### config.mk
export PLATFORM = asap7
export DESIGN_NAME = rocket_pool_controller
export DESIGN_NICKNAME = d
export VERILOG_FILES = /design/src/rtl/rockets_pkg.sv /design/src/rtl/rocket_slot_allocator.sv /design/src/rtl/rocket_pool_controller.sv
export SDC_FILE = /design/constraint.sdc
export NUM_CORES = 1
export LEC_CHECK = 0
export ABC_CLOCK_PERIOD_IN_PS = 320
export CORE_UTILIZATION = 34
export CORNER = TC
export DETAILED_ROUTE_END_ITERATION = 7
export DONT_BUFFER_PORTS = 1
export GPL_TIMING_DRIVEN = 0
export HOLD_SLACK_MARGIN = 2.0
export PLACE_DENSITY = 0.54
export SLEW_MARGIN = 15
export SYNTH_ARGS = -nofsm -noshare
export SYNTH_HDL_FRONTEND = slang
export SYNTH_SLANG_ARGS = --single-unit
### constraint.sdc
# times in ps, capacitances in fF
create_clock -name clk -period 320 [get_ports clk]
set_input_delay 48 -clock clk [delete_from_list [all_inputs] [get_ports clk]]
set_output_delay 48 -clock clk [all_outputs]
set_load 0.5 [all_outputs]
### src/rtl/rockets_pkg.sv
// Shared types and default constants for the rocket pool controller.
`default_nettype none

package rockets_pkg;

    typedef logic signed [10:0] coord_t;
    typedef logic signed [8:0]  speed_t;

    localparam speed_t      c_PLAYER_SPEED      = -9'sd128;
    localparam speed_t      c_ALIEN_SPEED       = 9'sd64;
    localparam int          c_COOLDOWN_FRAMES   = 8;
    localparam int          c_ALIEN_FIRE_PERIOD = 30;
    localparam int          c_CNT_W             = 16;

    // Fibonacci LFSR: taps 16,14,13,11 map to bits 15,13,12,10
    localparam logic [15:0] c_LFSR_SEED = 16'hACE1;
    localparam logic [15:0] c_LFSR_TAPS = 16'hB400;

    function automatic logic lfsr_feedback(input logic [15:0] state);
        return ^(state & c_LFSR_TAPS);
    endfunction

endpackage

`default_nettype wire

### src/rtl/rocket_slot_allocator.sv
// Active-slot bitmap with lowest-free-slot selection; one launch per clock.
`default_nettype none

module rocket_slot_allocator #(
    parameter int SLOTS = 4
) (
    input  logic             clk,
    input  logic             resetN,
    input  logic             i_set,
    input  logic [SLOTS-1:0] i_clear,
    output logic [SLOTS-1:0] o_active,
    output logic             o_found,
    output logic [SLOTS-1:0] o_free_onehot
);

    logic [SLOTS-1:0] r_active;
    logic [SLOTS-1:0] w_free;
    logic [SLOTS-1:0] w_onehot;

    // Free slots come from the registered bitmap, so a launch can never hit a slot being cleared
    assign w_free   = ~r_active;
    assign w_onehot = w_free & (~w_free + SLOTS'(1));

    always_ff @(posedge clk or negedge resetN) begin
        if (!resetN) begin
            r_active <= '0;
        end else begin
            r_active <= (r_active & ~i_clear) | (i_set ? w_onehot : '0);
        end
    end

    assign o_active      = r_active;
    assign o_found       = |w_free;
    assign o_free_onehot = w_onehot;

endmodule

`default_nettype wire

### src/rtl/rocket_pool_controller.sv
// Player/alien rocket pool: cooldown, periodic alien fire and shared launch bus.
// Optional build macro ROCKET_ALIEN_JITTER_EN adds LFSR jitter to the alien fire period.
`default_nettype none

module rocket_pool_controller
    import rockets_pkg::*;
#(
    parameter int     PLAYER_SLOTS      = 4,
    parameter int     ALIEN_SLOTS       = 4,
    parameter speed_t PLAYER_SPEED      = c_PLAYER_SPEED,
    parameter speed_t ALIEN_SPEED       = c_ALIEN_SPEED,
    parameter int     COOLDOWN_FRAMES   = c_COOLDOWN_FRAMES,
    parameter int     ALIEN_FIRE_PERIOD = c_ALIEN_FIRE_PERIOD
) (
    input  logic                    clk,
    input  logic                    resetN,
    input  logic                    startOfFrame,
    input  logic                    player1Fire,
    input  coord_t                  PlayerTLX,
    input  coord_t                  PlayerTLY,
    input  coord_t                  AlienShooterX,
    input  coord_t                  AlienShooterY,
    input  logic [PLAYER_SLOTS-1:0] playerHit,
    input  logic [PLAYER_SLOTS-1:0] playerBorder,
    input  logic [ALIEN_SLOTS-1:0]  alienRocketHit,
    input  logic [ALIEN_SLOTS-1:0]  alienBorder,
    output speed_t                  initialSpeed,
    output coord_t                  initialX,
    output coord_t                  initialY,
    output logic [PLAYER_SLOTS-1:0] isActivePlayers,
    output logic [ALIEN_SLOTS-1:0]  isActiveAliens,
    output logic                    fireDropped
);

    localparam logic [c_CNT_W-1:0] c_COOL_LOAD  = c_CNT_W'(COOLDOWN_FRAMES);
    localparam logic [c_CNT_W-1:0] c_PERIOD_M1  = c_CNT_W'(ALIEN_FIRE_PERIOD - 1);

    logic [c_CNT_W-1:0]      r_cooldown;
    logic [c_CNT_W-1:0]      r_frame_cnt;
    logic [c_CNT_W-1:0]      w_reload;
    logic                    r_alien_pending;
    logic                    r_fire_dropped;
    coord_t                  r_x;
    coord_t                  r_y;
    speed_t                  r_speed;

    logic                    w_player_found;
    logic                    w_alien_found;
    logic [PLAYER_SLOTS-1:0] w_player_onehot;
    logic [ALIEN_SLOTS-1:0]  w_alien_onehot;
    logic                    w_accept;
    logic                    w_player_launch;
    logic                    w_alien_launch;
    logic                    w_wrap;

    assign w_accept        = player1Fire && (r_cooldown == '0);
    assign w_player_launch = w_accept && w_player_found;
    // Player owns the bus on a collision; the pending alien shot simply waits a clock
    assign w_alien_launch  = r_alien_pending && w_alien_found && !w_player_launch;
    assign w_wrap          = startOfFrame && (r_frame_cnt == '0);

`ifdef ROCKET_ALIEN_JITTER_EN
    logic [15:0] r_lfsr;

    always_ff @(posedge clk or negedge resetN) begin
        if (!resetN) begin
            r_lfsr <= c_LFSR_SEED;
        end else if (startOfFrame) begin
            r_lfsr <= {r_lfsr[14:0], lfsr_feedback(r_lfsr)};
        end
    end

    assign w_reload = c_PERIOD_M1 + c_CNT_W'(r_lfsr[3:0]);
`else
    assign w_reload = c_PERIOD_M1;
`endif

    rocket_slot_allocator #(
        .SLOTS (PLAYER_SLOTS)
    ) u_player_slots (
        .clk           (clk),
        .resetN        (resetN),
        .i_set         (w_player_launch),
        .i_clear       (playerHit | playerBorder),
        .o_active      (isActivePlayers),
        .o_found       (w_player_found),
        .o_free_onehot (w_player_onehot)
    );

    rocket_slot_allocator #(
        .SLOTS (ALIEN_SLOTS)
    ) u_alien_slots (
        .clk           (clk),
        .resetN        (resetN),
        .i_set         (w_alien_launch),
        .i_clear       (alienRocketHit | alienBorder),
        .o_active      (isActiveAliens),
        .o_found       (w_alien_found),
        .o_free_onehot (w_alien_onehot)
    );

    always_ff @(posedge clk or negedge resetN) begin
        if (!resetN) begin
            r_cooldown      <= '0;
            r_frame_cnt     <= c_PERIOD_M1;
            r_alien_pending <= 1'b0;
            r_fire_dropped  <= 1'b0;
            r_x             <= '0;
            r_y             <= '0;
            r_speed         <= '0;
        end else begin
            r_fire_dropped <= w_accept && !w_player_found;

            if (w_player_launch) begin
                r_cooldown <= c_COOL_LOAD;
            end else if (startOfFrame && (r_cooldown != '0)) begin
                r_cooldown <= r_cooldown - 1'b1;
            end

            if (startOfFrame) begin
                r_frame_cnt <= w_wrap ? w_reload : r_frame_cnt - 1'b1;
            end

            // A fresh request outranks the clear of one just serviced
            if (w_wrap) begin
                r_alien_pending <= 1'b1;
            end else if (w_alien_launch) begin
                r_alien_pending <= 1'b0;
            end

            if (w_player_launch) begin
                r_x     <= PlayerTLX;
                r_y     <= PlayerTLY;
                r_speed <= PLAYER_SPEED;
            end else if (w_alien_launch) begin
                r_x     <= AlienShooterX;
                r_y     <= AlienShooterY;
                r_speed <= ALIEN_SPEED;
            end
        end
    end

    assign initialX     = r_x;
    assign initialY     = r_y;
    assign initialSpeed = r_speed;
    assign fireDropped  = r_fire_dropped;

endmodule

`default_nettype wire

* After elaboration in Yosys (flattened, before gate mapping)
Index checks and enable logic that the tools add are counted.
** Operators by class
- Bitwise logic cells :: 14
- Reduce and logical (&&, ||, !) cells :: 17
- $add $sub $neg :: 4
- Muxes and demuxes :: 13
** Operators with widths (number)
- $mux W16 :: 3
- $mux W11 :: 4
- $logic_not A16 Y1 :: 2
- $sub A16 B1 Y16 const B :: 2
- $not A4 Y4 :: 6
- $mux W9 :: 2
- $and A4 B4 Y4 :: 4
- $or A4 B4 Y4 :: 4
- $reduce_bool A16 Y1 :: 1
- $add A4 B1 Y4 const B :: 2
- $mux W4 :: 2
- $reduce_or A4 Y1 :: 2
- $logic_and A1 B1 Y1 :: 7
- $reduce_bool A2 Y1 :: 3
- $logic_not A1 Y1 :: 2
- $mux W1 :: 2
** Word-level totals
- Input port bits :: 64
- Word-level logic and storage cells :: 57
- Flip-flop bits (word level) :: 73
- Output and inout port bits :: 40

* Depth between registers and ports, before layout
Gate-level depths: netlist of run 1.
- Word-level depth :: 7
- Depth in mapped cells :: 6
- Gate-level depth less buffers :: 5

* Hierarchy
From an unflattened synthesis of run 1, not the netlist that was laid out.
** Unflattened totals
- Cells, all modules :: 369
- Area total of the unflattened synthesis :: 53.698 µm²
** By module, submodules not included
- rocket_pool_controller :: times used 1, seq. area each 21.987 µm², area each 47.370 µm², cells each 323
- rocket_slot_allocator :: times used 2, seq. area each 1.516 µm², area each 3.164 µm², cells each 23

* Least setup slack after synthesis of run 1
No wires, ideal clock.
- Path kind :: register to register
- Start point :: register r_cooldown[0]
- End point :: register r_cooldown[11]
- Required time :: 291.6 ps
- Slack :: 19.5 ps
- Stages on the path, launching flop included :: 7
- Buffers on the path :: 1
- Period minus slack after synthesis :: 300.5 ps
- Arrival time :: 272.1 ps
- Library setup time :: 28.4 ps
- Path through :: DFFASRHQNx1 -> AND5x2 -> AND5x2 -> AOI21x1 -> BUFx6f -> NAND2x1 -> XOR2x1
** Between the ends
- Longest elaborated chain between the ends :: 4
- Elaborated cells on any way between the ends :: 9
- Classes of those cells :: add/sub (1); mux (2); reduce/logical (6)
** Ends and longest elaborated chain
- start: declaration :: line rocket_pool_controller.sv:38 : logic [c_CNT_W-1:0] r_cooldown;
- start signal: assignment :: line rocket_pool_controller.sv:115 : r_cooldown <= c_COOL_LOAD;
- start signal: assignment :: line rocket_pool_controller.sv:117 : r_cooldown <= r_cooldown - 1'b1;
- parallel branches: the longest is 4 deep, another holds $sub A16 B1 Y16
Several ways; the timed one is not identified. The select of a mux whose other input is x is not followed.
A chain may end at the register's enable or synchronous reset.

* Worst setup path in the final report of run 1
- Start point :: register r_cooldown[0]
- End point :: register r_cooldown[9]
Same word-level chain as after synthesis.

==> metrics.yaml, run 1 <==
grt_use_m4_pct: 2.68
p_clk_share_pct: 30.6
fmax_mhz: 3220
worst_slack_ps: 9.78
synth_cell_types: 35
required_ps: 362
maxSlewHeadroom_pct: 62.6
worst_slew_pin_slew_ps: 120
die_h_um: 13.7
combinationalPowerShare_pct: 21.5
internal-power_mw: 0.412
clk_latency_ps: 62
drt_iter0_markers: 111
fin_util_pct: 43.6
critical_path_arrival_ps: 352
grt_pass1_vias: 3176
htreeDepth: 3
num_antenna_cells: 0
place_ws_ps: -1.13
detail_route.first_pass.iterations: 4
wire_per_inst_um: 1.86
cts_sinks: 66
setup.worst_path.class: "flop to flop"
drive_gt1_share_pct: 36.9
cts.clk_slew.worst_paths_ps: 21
io_buffers: 0
skew_ps: 4.08
synth_seq_cells: 66
via_per_inst: 6.47
drc: 0
grt_max_degree: 67
final_common_cell: "BUFx2"
synthCells: 280
switchingPower_mw: 0.162
vias: 3363
leakage_nw: 40.6
yosysSeqAreaShare_pct: 53.7
run_status: "completed"
slew_violations: 0
fin_crit_sh_pct: 96.9
dp_hpwl_um: 673
hold_class: "input pin to asynchronous set/reset pin"
p_sw_share_pct: 28.2
m3_usage_pct: 11.4
grt_util_all_layers_pct: 6.14
seqCellArea_um2: 25.0
maxCapViolations: 0
area_growth_pct: 27.0
globalRoutem2Util_pct: 13.0
multi_input_area_um2: 18.3
root_buffer: "BUFx4"
boundaryPins: 104
cts_made_buffers: 9
cp_slowest_cell: "DFFASRHQNx1"
start_util_pct: 34.4
fin_cells: 520
powerDensity_nw_per_um2: 9700
hold_violations: 0
layout_common_cells: "BUFx2, DFFASRHQNx1, TIEHIx1"
startpoint_type: "flop"
wl_um: 969
max_stage_delay_ps: 72
grt_pass1_wl_mm: 1.51
ant_nets: 0
syn_area_um2: 46.6
grt.overflow.total: 0
pwr-share-seq_pct: 47.9
period_minus_slack_ps: 310
cp_max_fo: 10
grt_busiest_layer: "M2"
syn_area_per_cell_um2: 0.166
nets: 494
setup_viol: 0
cts_tree: "done"
design.core.area_um2: 135
die_w_um: 13.7
fp-row-count: 43
crit_top_cell: "AND5x2"
n_fill_cell: 635
vdd_ir_drop_max_mv: 3.28
crit_chain: "AND5x2, AND5x2, AOI21x1, BUFx6f, OA211x2, OAI21x1"
die_area_um2: 188
dp_cells: 436
endpoint_kind: "flop"
yosys_warnings: 1
gp_congestion: 0.549
clockBufferDepth: 2
-- power by group through the flow --
stage	Clock, mW	Combinational (mW)	Sequential, mW
floorplan	0	0.0769	0.280
global placement	0	0.0812	0.283
detailed placement	0	0.0822	0.284
CTS	0.179	0.0995	0.278
global route	0.185	0.129	0.277
finish	0.175	0.123	0.275
-- per-layer routing --
layer,up-vias,wire length [um]
M3,206,464
M7,-,0
M2,1856,350
M4,86,77
M5,0,76
M6,0,0
M1,1215,-
-- worst paths after layout --
check / start / end / slack (ps) / cells after the start
max in group asynchronous: resetN / r_frame_cnt[3] / 240 / 2
worst min-delay path: resetN / initialX[1] / 6 / 2
worst min register to register: r_alien_pending / r_alien_pending / 57 / 1
min in group clk: PlayerTLY[0] / initialY[0] / 6 / 2
worst max register to register: r_cooldown[0] / r_cooldown[9] / 10 / 6
worst max-delay path: r_cooldown[0] / r_cooldown[9] / 10 / 6
-- cells by family after synthesis --
group	after synthesis	share of synthesized area (%)
other cells	2	0.188
compound gates	72	19.4
xor+xnor	13	4.51
flops	66	53.7
simple gates	67	15.3
buf+inv	60	6.83
-- cells in the mapped netlist (all sizes together) --
master | instances | area (um^2)
AND2 | 7 | 0.612
AND3 | 21 | 1.84
AND4 | 7 | 0.787
AND5 | 7 | 1.52
AO21 | 16 | 1.40
AO22 | 3 | 0.394
AO222 | 19 | 3.32
AO32 | 1 | 0.117
AOI21 | 11 | 1.28
AOI22 | 1 | 0.146
BUF | 15 | 1.21
DFFASRHQN | 66 | 25.0
INV | 45 | 1.97
NAND2 | 9 | 0.846
NAND3 | 1 | 0.160
NOR2 | 7 | 0.612
OA21 | 9 | 0.919
OA211 | 2 | 0.233
OA33 | 1 | 0.146
OAI21 | 8 | 0.933
OAI22 | 1 | 0.146
OR2 | 1 | 0.0875
OR3 | 4 | 0.350
OR4 | 2 | 0.204
OR5 | 1 | 0.117
TIEHI | 1 | 0.0437
TIELO | 1 | 0.0437
XNOR2 | 11 | 1.76
XOR2 | 2 | 0.335
-- sequential cells by signal (all words and copies together) (netlist names) --
register	flops
initialY	11
u_player_slots.o_active	4
r_cooldown	16
r_alien_pending	1
r_frame_cnt	16
initialSpeed	2
u_alien_slots.o_active	4
initialX	11
fireDropped	1
-- layout make-up --
cell class | count | share of cell area, %
Sequential cell | 66 | 42.3
Timing Repair Buffer | 69 | 8.90
Clock inverter | 1 | 0.123
Tap cell | 86 | 4.24
Buffer | 15 | 2.05
Clock buffer | 14 | 2.79
Inverter | 45 | 3.33
Tie cell | 72 | 5.33
Multi-Input combinational cell | 152 | 30.9
-- repair_timing --
action / CTS / global route
hold buffers: 57 / 3
setup endpoints to repair: 0 / 19
endpoints found under the hold margin: 95 / 3
setup buffers: 0 / 9
-- stage by stage --
step	setup TNS [ps]	instance area, um^2	total power [mW]	hold WS (ps)
finish	0	59.1	0.574	5.65
global route	-1.68	59.1	0.591	2.19
CTS	0	58.1	0.557	2.36
detailed placement	-1.13	52.1	0.366	27.9
global placement	-2.02	52.1	0.365	28.0
floorplan	0	49.6	0.357	21.3
-- worst max-delay path: cells and delay by family, from the launching register on --
kind / cells / cell delay (ps)
AND/OR/NAND/NOR: 2 / 108
flip-flops: 1 / 72
AO/OA/AOI/OAI: 3 / 75
buffers and inverters: 1 / 31
Power figures use the tool's default switching activity.
==> run 2: changes to the inputs <==
- REMOVE_ABC_BUFFERS: not set -> 1
- SYNTH_HIERARCHICAL: not set -> 1
- SYNTH_MINIMUM_KEEP_SIZE: not set -> 0
==> run 2 against run 1 <==
Net effect:
- clock skew about the same
- critical path depth is 1 lower
- highest routed layer unchanged
- sequential cell count unchanged
- synthesized cell count grew 29%
- die area grew 12%
- core utilization is 2.0 points lower
==> metrics.yaml, run 2 <==
routed-wl-m4_um: 119
dp_hpwl_um: 733
syn_area_um2: 53.0
startpoint_type: "flop"
powerDensity_nw_per_um2: 8690
ant_nets: 0
multi_input_area_um2: 24.1
slew_violations: 0
worst_slack_ps: 10.4
place_ws_ps: -93.4
clk_latency_ps: 62
drive_gt1_share_pct: 34.5
cts.clk_slew.worst_paths_ps: 22
io_buffers: 0
nets: 532
setup_tns_ps: 0
largestRegisters: "r_cooldown x16, r_frame_cnt x16"
hold_class: "input pin to flop"
boundaryPins: 104
fin_crit_sh_pct: 96.8
die_w_um: 14.5
gp_congestion: 0.543
run_status: "completed"
wl_mm: 1.15
cts_tree: "done"
drc: 0
layout_common_cells: "DFFASRHQNx1, TIEHIx1, BUFx2"
area_growth_pct: 18.6
fmax_mhz: 3230
fp-row-count: 45
synthCells: 361
drt_iter0_markers: 88
maxSlewHeadroom_pct: 62.5
htreeDepth: 3
die_h_um: 14.5
wl_m2_um: 464
grt.overflow.total: 0
skew_ps: 4.06
seqCellArea_um2: 25.0
grt_max_degree: 67
cp_top_family: "simple AND/OR/NAND/NOR gates"
wire_per_inst_um: 2.03
vdd_ir_drop_max_mv: 2.60
rsz0062_at_grt: "no"
crit_buf_inv: 1
vias: 3704
cp_slowest_cell: "OR4x2"
design.core.area_um2: 151
via_per_inst: 6.58
grt_pass1_vias: 3435
routed-wl-m3_um: 501
required_ps: 364
setup_viol: 0
clockBufferDepth: 2
start_util_pct: 35.1
cts_sinks: 66
num_antenna_cells: 0
leakage_nw: 49.2
hold_violations: 0
cts_made_buffers: 9
setup.worst_path.class: "flop to flop"
n_fill_cell: 768
maxCapViolations: 0
worst_slew_pin_slew_ps: 120
critical_path_arrival_ps: 353
cp_max_fo: 24
grt_util_all_layers_pct: 6.57
period_minus_slack_ps: 310
endpoint_kind: "flop"
yosys_warnings: 34
die_area_um2: 210
grt_pass1_wl_mm: 1.75
syn_area_per_cell_um2: 0.147
max_stage_delay_ps: 88
crit_chain: "OR4x2, INVx4, OR3x1, AO21x1, OA21x2"
root_buffer: "BUFx4"
detail_route.first_pass.iterations: 3
## run 2: final cells by class
type	instances	share of cell area (%)
clock buffer	16	3.06
inverter	43	3.39
multi-input combinational	225	38.3
sequential	66	39.8
tap	90	4.17
tie	72	5.01
timing repair buffer	51	6.24
## run 2: where the power goes
| part | internal, mW | total, mW | switching [mW] | leakage [nW] |
|---|---|---|---|---|
| clock network | 0.109 | 0.193 | 0.0846 | 2.44 |
| logic | 0.0599 | 0.0989 | 0.0389 | 35.5 |
| registers | 0.218 | 0.254 | 0.0359 | 11.2 |
## run 2: stage by stage
step	power, mW	instance area, um^2	std cells	utilization (%)	hold slack [ps]
2_1_floorplan	0.332	54.0	405	-	21.3
3_3_place_gp	0.340	56.6	495	37.5	28.2
3_5_place_dp	0.341	56.6	495	37.5	28.1
4_1_cts	0.548	61.8	552	41.0	3.41
5_1_grt	0.565	62.9	563	41.7	2.25
6_report	0.546	62.9	563	41.7	7.14
## run 2: per-layer routing
layer	global-route usage, %	vias up	part of all wire (%)
M6	0	0	0
M1	-	1376	-
M7	0	-	0
M2	15.3	2071	41
M3	11.7	203	44
M4	2.28	54	10
M5	3.18	0	5.2
## run 2: path summary, 6_finish.rpt
kind                                           start                         to  slack [ps]  depth (start not counted)
setup / recovery           u_alien_slots/o_active[1]                initialY[4]          10                          5
hold / removal                          PlayerTLY[2]                initialY[2]           7                          2
setup reg to reg           u_alien_slots/o_active[1]                initialY[4]          10                          5
hold reg to reg                       r_cooldown[15]             r_cooldown[15]          58                          1
max in group asynchronous                     resetN             r_frame_cnt[4]         227                          3
min in group asynchronous                     resetN  u_alien_slots/o_active[0]          21                          3
## run 2: timing repair
item                       in CTS  in global routing
pin swaps                       1                  1
cloned                          1                  0
setup endpoints to repair      29                 22
setup buffers                   1                  2
hold endpoints to repair       97                 15
hold buffers                   39                  9
==> run 3: changes to the inputs <==
- MAX_ROUTING_LAYER: not set -> M5
==> run 3 against run 2 <==
Net effect:
- clock-buffer cell count stayed put
- combinational power hardly changed
- sequential share of layout area hardly changed
- clock skew is 0.13 ps lower
- sequential cell count stayed put
- critical endpoint unchanged
- highest routed layer unchanged
==> metrics.yaml, run 3 (synthesis gave the netlist of run 2 again) <==
setup_viol: 0
critical_path_arrival_ps: 353
clk_latency_ps: 62
switchingPower_mw: 0.159
design.core.area_um2: 151
clockBufferDepth: 2
hold_class: "input pin to asynchronous set/reset pin"
crit-reg2reg-launch: "u_alien_slots/o_active[1]"
required_ps: 364
r2r-end: "initialY[4]"
die_area_um2: 210
p_clk_share_pct: 35.4
cp_max_fo: 24
r2r_slack_ps: 11
num_antenna_cells: 0
stdcell_area_um2: 62.8
period_minus_slack_ps: 309
gp_congestion: 0.593
cts.clk_slew.worst_paths_ps: 21
cts_sinks: 66
endpoint_kind: "flop"
die_w_um: 14.5
dp_hpwl_um: 733
skew_ps: 3.93
layout_common_cells: "DFFASRHQNx1, TIEHIx1, BUFx2"
largestRegisters: "r_cooldown x16, r_frame_cnt x16"
root_buffer: "BUFx4"
grt_pass1_vias: 3407
hold_violations: 0
run_status: "completed"
drc: 0
rsz0062_at_grt: "no"
cp_slowest_cell: "OR4x2"
cts_made_buffers: 9
maxSlewHeadroom_pct: 60.2
worst_r2r_path_depth: 5
grt_max_degree: 67
max_stage_delay_ps: 88
drt_iter0_markers: 115
io_buffers: 0
n_fill_cell: 767
setup.worst_path.class: "flop to flop"
nets: 531
internal-power_mw: 0.386
startpoint_type: "flop"
vdd_ir_drop_max_mv: 2.60
crit_chain: "OR4x2, INVx4, OR3x1, AO21x1, OA21x2"
via_per_inst: 6.62
combinationalPowerShare_pct: 18.1
maxCapViolations: 0
setup_tns_ps: 0
grt_pass1_wl_mm: 1.75
ant_nets: 0
pwr-share-seq_pct: 46.5
wire_per_inst_um: 2.04
p_sw_share_pct: 29.2
grt_util_all_layers_pct: 8.56
grt.overflow.total: 0
powerDensity_nw_per_um2: 8690
post_dp_cell_area_um2: 56.6
fmax_mhz: 3230
htreeDepth: 3
critPathCapture: "initialY[4]"
startpoint: "u_alien_slots/o_active[1]"
boundaryPins: 104
area_growth_pct: 18.4
slew_violations: 0
leakage_nw: 49.1
cts_tree: "done"
vias: 3720
worst_slew_pin_slew_ps: 127
wl_mm: 1.14
fp-row-count: 45
fin_crit_sh_pct: 96.7
detail_route.first_pass.iterations: 3
die_h_um: 14.5
drive_gt1_share_pct: 34.3
start_util_pct: 35.1
-- run 3: cell types whose count changed in the layout (fill, tap and decap cells not counted) --
| cell | change |
|---|---|
| BUFx2 | -1 |
-- run 3: layout make-up --
class	instances	area, um^2	area share [%]
timing repair buffer	50	3.85	6.13
sequential	66	25.0	39.8
tie	72	3.15	5.02
tap	90	2.62	4.18
inverter	43	2.13	3.39
clock buffer	16	1.92	3.06
multi-input combinational	225	24.1	38.4
-- run 3: worst min-delay path by stage --
stage | startpoint | endpoint | slack [ps] | cells after the start
after floorplan | resetN | r_frame_cnt[0] | 21 | 0
after global placement | resetN | u_alien_slots/o_active[1] | 28 | 0
after detailed placement | resetN | u_alien_slots/o_active[1] | 28 | 0
after CTS | PlayerTLX[10] | initialX[10] | 3 | 2
after global routing | PlayerTLX[9] | initialX[9] | 2 | 2
final | resetN | u_alien_slots/o_active[1] | 7 | 2
-- run 3: what timing repair did --
| item | in CTS | in global routing |
|---|---|---|
| setup buffers | 1 | 2 |
| endpoints found under the hold margin | 97 | 7 |
| gates cloned | 1 | 0 |
| pin swaps | 1 | 1 |
| hold buffers | 39 | 8 |
| setup endpoints to repair | 29 | 22 |
-- run 3: power by group through the flow --
stage          logic, mW  clock network [mW]  registers, mW
3_3_place_gp      0.0814                   0          0.259
2_1_floorplan     0.0783                   0          0.254
3_5_place_dp      0.0823                   0          0.259
6_report          0.0987               0.193          0.254
4_1_cts           0.0966               0.197          0.254
5_1_grt            0.104               0.205          0.256
-- run 3: through the flow --
step	instances	power (mW)	utilization [%]	hold WS (ps)	setup WS, ps
global route	562	0.565	41.6	2.25	0.345
CTS	552	0.548	41.0	3.38	0.915
global placement	495	0.340	37.5	28.2	-96.2
floorplan	405	0.332	-	21.3	-29.7
detailed placement	495	0.341	37.5	28.1	-93.4
finish	562	0.546	41.6	6.64	10.5
-- run 3: critical path: cells and delay by family (launching register included) --
| family | cells | cell delay [ps] |
|---|---|---|
| AND/OR/NAND/NOR | 2 | 115 |
| flip-flops | 1 | 79 |
| buffers and inverters | 1 | 46 |
| AO/OA/AOI/OAI | 2 | 41 |
-- run 3: per-layer routing --
layer | up-vias | track usage [%] | routed length, um
M7 | - | - | 0
M6 | 0 | - | 0
M5 | 0 | 2.97 | 54
M4 | 56 | 2.24 | 116
M3 | 208 | 11.7 | 501
M2 | 2082 | 15.5 | 473
M1 | 1374 | - | -
